===== src/rtl/grid_renderer.sv =====
// Grid bitmap to pixel-stream renderer: free-running video timing, per-frame bitmap snapshot, 2-stage output pipe.
// Optional GRID_RENDERER_GRIDLINES_EN draws a 1-pixel border on the top and left of every cell.
module grid_renderer #(
    parameter int unsigned GRID_ROWS = 30,
    parameter int unsigned GRID_COLS = 40,
    parameter int unsigned CELL_W    = 10,
    parameter int unsigned CELL_H    = 12,
    parameter int unsigned H_TOTAL   = 512,
    parameter int unsigned H_BP      = 32,
    parameter int unsigned V_TOTAL   = 400,
    parameter int unsigned V_BP      = 16,
    parameter logic [23:0] ON_COLOR  = 24'hFFFFFF,
    parameter logic [23:0] OFF_COLOR = 24'h000000
`ifdef GRID_RENDERER_GRIDLINES_EN
    ,
    parameter logic [23:0] GRID_COLOR = 24'h404040
`endif
) (
    input  logic                           clk,
    input  logic                           reset_n,
    input  logic [GRID_ROWS*GRID_COLS-1:0] grid_ram,
    output logic [23:0]                    vid_rgb,
    output logic                           vid_de,
    output logic                           vid_hs,
    output logic                           vid_vs
);
    localparam int unsigned H_ACTIVE = GRID_COLS * CELL_W;
    localparam int unsigned V_ACTIVE = GRID_ROWS * CELL_H;
    localparam int unsigned NCELL    = GRID_ROWS * GRID_COLS;
    localparam int unsigned HW       = $clog2(H_TOTAL + 1);
    localparam int unsigned VW       = $clog2(V_TOTAL + 1);
    localparam int unsigned PXW      = (CELL_W > 1)    ? $clog2(CELL_W)    : 1;
    localparam int unsigned LNW      = (CELL_H > 1)    ? $clog2(CELL_H)    : 1;
    localparam int unsigned COLW     = (GRID_COLS > 1) ? $clog2(GRID_COLS) : 1;
    localparam int unsigned ROWW     = (GRID_ROWS > 1) ? $clog2(GRID_ROWS) : 1;
    localparam int unsigned BW       = (NCELL > 1)     ? $clog2(NCELL)     : 1;

    localparam logic [HW-1:0]   H_LAST    = HW'(H_TOTAL - 1);
    localparam logic [HW-1:0]   H_ACT_LO  = HW'(H_BP);
    localparam logic [HW-1:0]   H_ACT_END = HW'(H_BP + H_ACTIVE - 1);
    localparam logic [VW-1:0]   V_LAST    = VW'(V_TOTAL - 1);
    localparam logic [VW-1:0]   V_ACT_LO  = VW'(V_BP);
    localparam logic [VW-1:0]   V_ACT_END = VW'(V_BP + V_ACTIVE - 1);
    localparam logic [PXW-1:0]  PX_LAST   = PXW'(CELL_W - 1);
    localparam logic [LNW-1:0]  LN_LAST   = LNW'(CELL_H - 1);
    localparam logic [COLW-1:0] COL_LAST  = COLW'(GRID_COLS - 1);
    localparam logic [ROWW-1:0] ROW_LAST  = ROWW'(GRID_ROWS - 1);
    localparam logic [BW-1:0]   ROW_STEP  = BW'(GRID_COLS);

    logic [HW-1:0]    h_cnt;
    logic [VW-1:0]    v_cnt;
    logic [PXW-1:0]   px_in_cell;
    logic [COLW-1:0]  col;
    logic [LNW-1:0]   ln_in_cell;
    logic [ROWW-1:0]  row;
    logic [BW-1:0]    row_base;
    logic [NCELL-1:0] snap;

    logic             active_c;
    logic             line_end_c;
    logic             frame_start_c;
    logic [BW-1:0]    cell_idx_c;
    logic [23:0]      pix_c;

    logic             act_q;
    logic             bit_q;
    logic             hs_q;
    logic             vs_q;

    always_comb begin
        active_c      = (h_cnt >= H_ACT_LO) && (h_cnt <= H_ACT_END) &&
                        (v_cnt >= V_ACT_LO) && (v_cnt <= V_ACT_END);
        line_end_c    = (h_cnt == H_ACT_END) && (v_cnt >= V_ACT_LO) && (v_cnt <= V_ACT_END);
        frame_start_c = (h_cnt == '0) && (v_cnt == '0);
        cell_idx_c    = row_base + BW'(col);
    end

    // Raster counters
    always_ff @(posedge clk or negedge reset_n) begin
        if (!reset_n) begin
            h_cnt <= '0;
            v_cnt <= '0;
        end else if (h_cnt == H_LAST) begin
            h_cnt <= '0;
            v_cnt <= (v_cnt == V_LAST) ? '0 : v_cnt + VW'(1);
        end else begin
            h_cnt <= h_cnt + HW'(1);
        end
    end

    // Horizontal cell tracking; exact multiples mean both trackers land back on 0 at line end
    always_ff @(posedge clk or negedge reset_n) begin
        if (!reset_n) begin
            px_in_cell <= '0;
            col        <= '0;
        end else if (h_cnt == '0) begin
            px_in_cell <= '0;
            col        <= '0;
        end else if (active_c) begin
            if (px_in_cell == PX_LAST) begin
                px_in_cell <= '0;
                col        <= (col == COL_LAST) ? '0 : col + COLW'(1);
            end else begin
                px_in_cell <= px_in_cell + PXW'(1);
            end
        end
    end

    // Vertical cell tracking; row_base replaces a row*GRID_COLS multiply
    always_ff @(posedge clk or negedge reset_n) begin
        if (!reset_n) begin
            ln_in_cell <= '0;
            row        <= '0;
            row_base   <= '0;
        end else if (frame_start_c) begin
            ln_in_cell <= '0;
            row        <= '0;
            row_base   <= '0;
        end else if (line_end_c) begin
            if (ln_in_cell == LN_LAST) begin
                ln_in_cell <= '0;
                if (row == ROW_LAST) begin
                    row      <= '0;
                    row_base <= '0;
                end else begin
                    row      <= row + ROWW'(1);
                    row_base <= row_base + ROW_STEP;
                end
            end else begin
                ln_in_cell <= ln_in_cell + LNW'(1);
            end
        end
    end

    // Frame-coherent copy of the bitmap
    always_ff @(posedge clk or negedge reset_n) begin
        if (!reset_n) begin
            snap <= '0;
        end else if (frame_start_c) begin
            snap <= grid_ram;
        end
    end

    // Stage 1: cell lookup and timing flags
    always_ff @(posedge clk or negedge reset_n) begin
        if (!reset_n) begin
            act_q <= 1'b0;
            bit_q <= 1'b0;
            hs_q  <= 1'b0;
            vs_q  <= 1'b0;
        end else begin
            act_q <= active_c;
            bit_q <= snap[cell_idx_c];
            hs_q  <= (h_cnt == '0);
            vs_q  <= frame_start_c;
        end
    end

`ifdef GRID_RENDERER_GRIDLINES_EN
    logic edge_q;

    always_ff @(posedge clk or negedge reset_n) begin
        if (!reset_n) begin
            edge_q <= 1'b0;
        end else begin
            edge_q <= (px_in_cell == '0) || (ln_in_cell == '0);
        end
    end
`endif

    always_comb begin
        pix_c = 24'h0;
        if (act_q) begin
            pix_c = bit_q ? ON_COLOR : OFF_COLOR;
`ifdef GRID_RENDERER_GRIDLINES_EN
            if (edge_q) begin
                pix_c = GRID_COLOR;
            end
`endif
        end
    end

    // Stage 2: registered outputs
    always_ff @(posedge clk or negedge reset_n) begin
        if (!reset_n) begin
            vid_rgb <= 24'h0;
            vid_de  <= 1'b0;
            vid_hs  <= 1'b0;
            vid_vs  <= 1'b0;
        end else begin
            vid_rgb <= pix_c;
            vid_de  <= act_q;
            vid_hs  <= hs_q;
            vid_vs  <= vs_q;
        end
    end

endmodule


===== config.mk =====
export PLATFORM = ihp-sg13g2
export DESIGN_NAME = grid_renderer
export DESIGN_NICKNAME = d
export VERILOG_FILES = /design/src/rtl/grid_renderer.sv
export SDC_FILE = /design/constraint.sdc
export NUM_CORES = 2
export LEC_CHECK = 0
export BUFFER_PORTS_ARGS = -buffer_cell sg13g2_buf_2
export CORE_MARGIN = 25
export CORE_UTILIZATION = 56
export DETAILED_ROUTE_END_ITERATION = 8
export PLACE_DENSITY = 0.79
export SYNTH_ARGS = -nofsm -noshare
export SYNTH_HDL_FRONTEND = slang
export SYNTH_SLANG_ARGS = --single-unit

===== constraint.sdc =====
create_clock -name clk -period 1.8 [get_ports clk]
set_input_delay 0.09 -clock clk [delete_from_list [all_inputs] [get_ports clk]]
set_output_delay 0.09 -clock clk [all_outputs]
set_load 0.05 [all_outputs]

==> flow_metrics.tcl <==
set metrics [dict create \
    drtIter0Drc 6844 \
    worstMarginPinSlew_ns 0.4589 \
    netlist_area_um2 105600 \
    finalWirelength_um 426500 \
    hold_viol_final 0 \
    start_kind "flip-flop" \
    ioPinCount 1229 \
    timing.rr.end "bit_q" \
    drv_slew 0 \
    yosysSeqAreaShare_pct 58.18 \
    min_path_type "in2async" \
    grt_pass1_vias 50930 \
    r2r-start "col[0]" \
    grt_pass1_wl_um 535400 \
    grt_use_total_pct 21.26 \
    critPathMaxFanout 8 \
    tap_cells 0 \
    grt.overflow.total 0 \
    synthCells 3682 \
    yosysMostFrequentCell "dfrbpq_1" \
    gp_congestion 0.6545 \
    die_x_um 484.2 \
    failed_checks "fanout limit, setup timing" \
    drv_cap 0 \
    via_per_inst 7.983 \
    finalNetCount 8031 \
    syn_area_per_cell_um2 28.68 \
    dp_hpwl_um 243100 \
    synthTopCellsByCount "dfrbpq_1 (1254), mux2_1 (1233), mux4_1 (323)" \
    multi_input_area_um2 39840 \
    routedWlPerCell_um 62.35 \
    drc 0 \
    ir_worst_vdd_v 0.009500 \
    outcome "finished, violations left" \
    die_h_um 484.2 \
    fin_crit_sh_pct 123.8 \
    io_buffers 1228 \
    cpMostUsedCell "a22oi_1" \
    path_cells "buf_2, buf_2, buf_1, mux4_1, a22oi_1, a22oi_1, a21o_1, a22oi_1, a21o_1, a22oi_1, nand3b_1" \
    max_freq_mhz 448.7 \
    area_growth_pct 43.06 \
    clock_latency_ns 0.43 \
    clk_pin_slew_worst_paths_ns 0.02 \
    netlist-cell-type-count 40 \
    setup_violations 1 \
    start_util_pct 56.53 \
    antenna_found_initial 9 \
    path_class "reg2reg" \
    slowest_delay_ns 0.35 \
    ant_nets 0 \
    yosysTopAreaCell "dfrbpq_1" \
    slew_headroom_pct 81.70 \
    critPathCaptureType "flip-flop" \
    grt_max_degree 17 \
    finalCriticalPeriod_ns 2.228 \
    syn-num-nets 4884 \
    numCtsBuffers 206 \
    hold_slack_ns 0.1666 \
    drive_gt1_share_pct 27.16 \
    die-area_um2 234500 \
    synth-seq-cells 1254 \
    synth_top_area_share_pct 58.18 \
    drtPass1Iterations 7 \
    critPathArrivalTime_ns 2.52 \
    power_density_nw_per_um2 470.0 \
    r2r_cells 11 \
    leakage_nw 4128 \
    fp-row-count 114 \
    htreeDepth 5 \
    crit_slowest_cell "mux4_1" \
    synth.area.top_cells "dfrbpq_1 (58%), mux2_1 (21%), mux4_1 (12%), buf_4 (1.4%), buf_2 (1.2%)" \
    cts_root_buffer "buf_16" \
    clock-sinks 1254 \
    cts_tree "done" \
    reg2reg_slack_ns -0.43 \
    synthFlopType "dfrbpq_1" \
    vias 54600 \
    final-seq-area_um2 61440 \
    clk_path_buf_depth 4 \
    cp_data_required_time_ns 2.10 \
    core_area_um2 186800 \
    drv_fanout 1 \
    ys_warn_count 1 \
    fin_ws_ns -0.4285 \
    num-fill-cells 5050 \
    skew_ns 0.01595 \
    rsz0062_at_grt "yes" \
    power_w 0.07100 \
]
power by group:
| group | internal, W | switching [W] | total [W] |
|---|---|---|---|
| logic | 0.00308 | 0.00208 | 0.00516 |
| clock network | 0.0169 | 0.0100 | 0.0269 |
| registers | 0.0381 | 0.000786 | 0.0389 |
metal layers:
| metal | GRT usage (%) | routed length [µm] | vias to the layer above |
|---|---|---|---|
| Metal4 | 5.485 | 63930 | 194 |
| Metal1 | - | - | 21460 |
| Metal2 | 53.30 | 201000 | 27670 |
| Metal3 | 28.96 | 159200 | 5280 |
| Metal5 | 0.2024 | 2260 | - |
how the worst max path moves through the flow:
stage / start / to / depth (start not counted)
2_1_floorplan: col[0] / bit_q / 10
3_3_place_gp: row_base[4] / bit_q / 12
3_5_place_dp: col[1] / bit_q / 11
4_1_cts: col[0] / bit_q / 12
5_1_grt: col[0] / bit_q / 11
6_report: col[0] / bit_q / 11
registers in the layout, summed over array words and instances (netlist names), 4 cells and up:
name and count:
snap 1200, ln_in_cell 4, h_cnt 10, px_in_cell 4, row_base 8, col 6, v_cnt 9, row 5
layout by cell type, fill, tap and decap left out, types with 15 or more instances in the layout:
master | Yosys | layout
a21oi_1 | 43 | 41
a22oi_1 | 46 | 46
and2_1 | 27 | 27
buf_1 | 43 | 462
buf_16 | 2 | 219
buf_2 | 142 | 1410
buf_4 | 104 | 67
buf_8 | 45 | 126
dfrbpq_1 | 1254 | 1247
dlygate4sd3_1 | 0 | 1200
inv_1 | 15 | 15
mux2_1 | 1233 | 1233
mux4_1 | 323 | 323
nand2_1 | 56 | 56
nand2b_1 | 30 | 30
nand3_1 | 36 | 36
nand4_1 | 20 | 20
nor2_1 | 53 | 51
nor3_1 | 27 | 26
o21ai_1 | 57 | 57
xnor2_1 | 19 | 19
xor2_1 | 16 | 16
cells by family (layout without fill, tap and decap cells):
group / after synthesis / after routing / share of synthesized area (%)
flops: 1254 / 1254 / 58.18
other cells: 0 / 9 / 0
simple gates: 311 / 311 / 2.682
compound gates: 173 / 173 / 1.682
xor+xnor: 35 / 35 / 0.4812
mux: 1556 / 1556 / 32.84
buf+inv: 353 / 3502 / 4.128
critical path, delay by kind of cell, from the launching register on:
family	cells	cell delay, ns
buffers and inverters	3	0.57
and+or+nand+nor	1	0.11
muxes	1	0.35
DFF	1	0.20
AOI/OAI and AO/OA	6	0.87
metrics by stage:
step | worst slack [ns] | instances | util, % | setup TNS, ns | cell area [µm²]
floorplan | 0.1691 | 3682 | - | 0 | 105600
global placement | -0.4405 | 5401 | 65.10 | -0.4405 | 121600
detailed placement | -0.4934 | 5406 | 65.12 | -1.356 | 121600
CTS | -0.3132 | 6752 | 80.15 | -0.3132 | 149700
global route | -0.4845 | 6839 | 80.87 | -0.5483 | 151000
finish | -0.4285 | 6840 | 80.87 | -0.4285 | 151100
cell type report:
class | count | share of cell area (%)
timing repair buffer | 3275 | 26.57
antenna | 9 | 0.03243
multi-input combinational | 2075 | 26.37
inverter | 17 | 0.06366
sequential | 1254 | 40.68
clock buffer | 209 | 6.276
clock inverter | 1 | 0.004805
timing repair:
| item | CTS | global route |
|---|---|---|
| setup buffers | 11 | 5 |
| hold buffers | 1126 | 74 |
| setup endpoints to repair | 33 | 62 |
| resized for setup | 24 | 16 |
| pin swaps | 9 | 9 |
| hold endpoints to repair | 1200 | 74 |
Note: power is estimated with default switching activity, not from simulation.
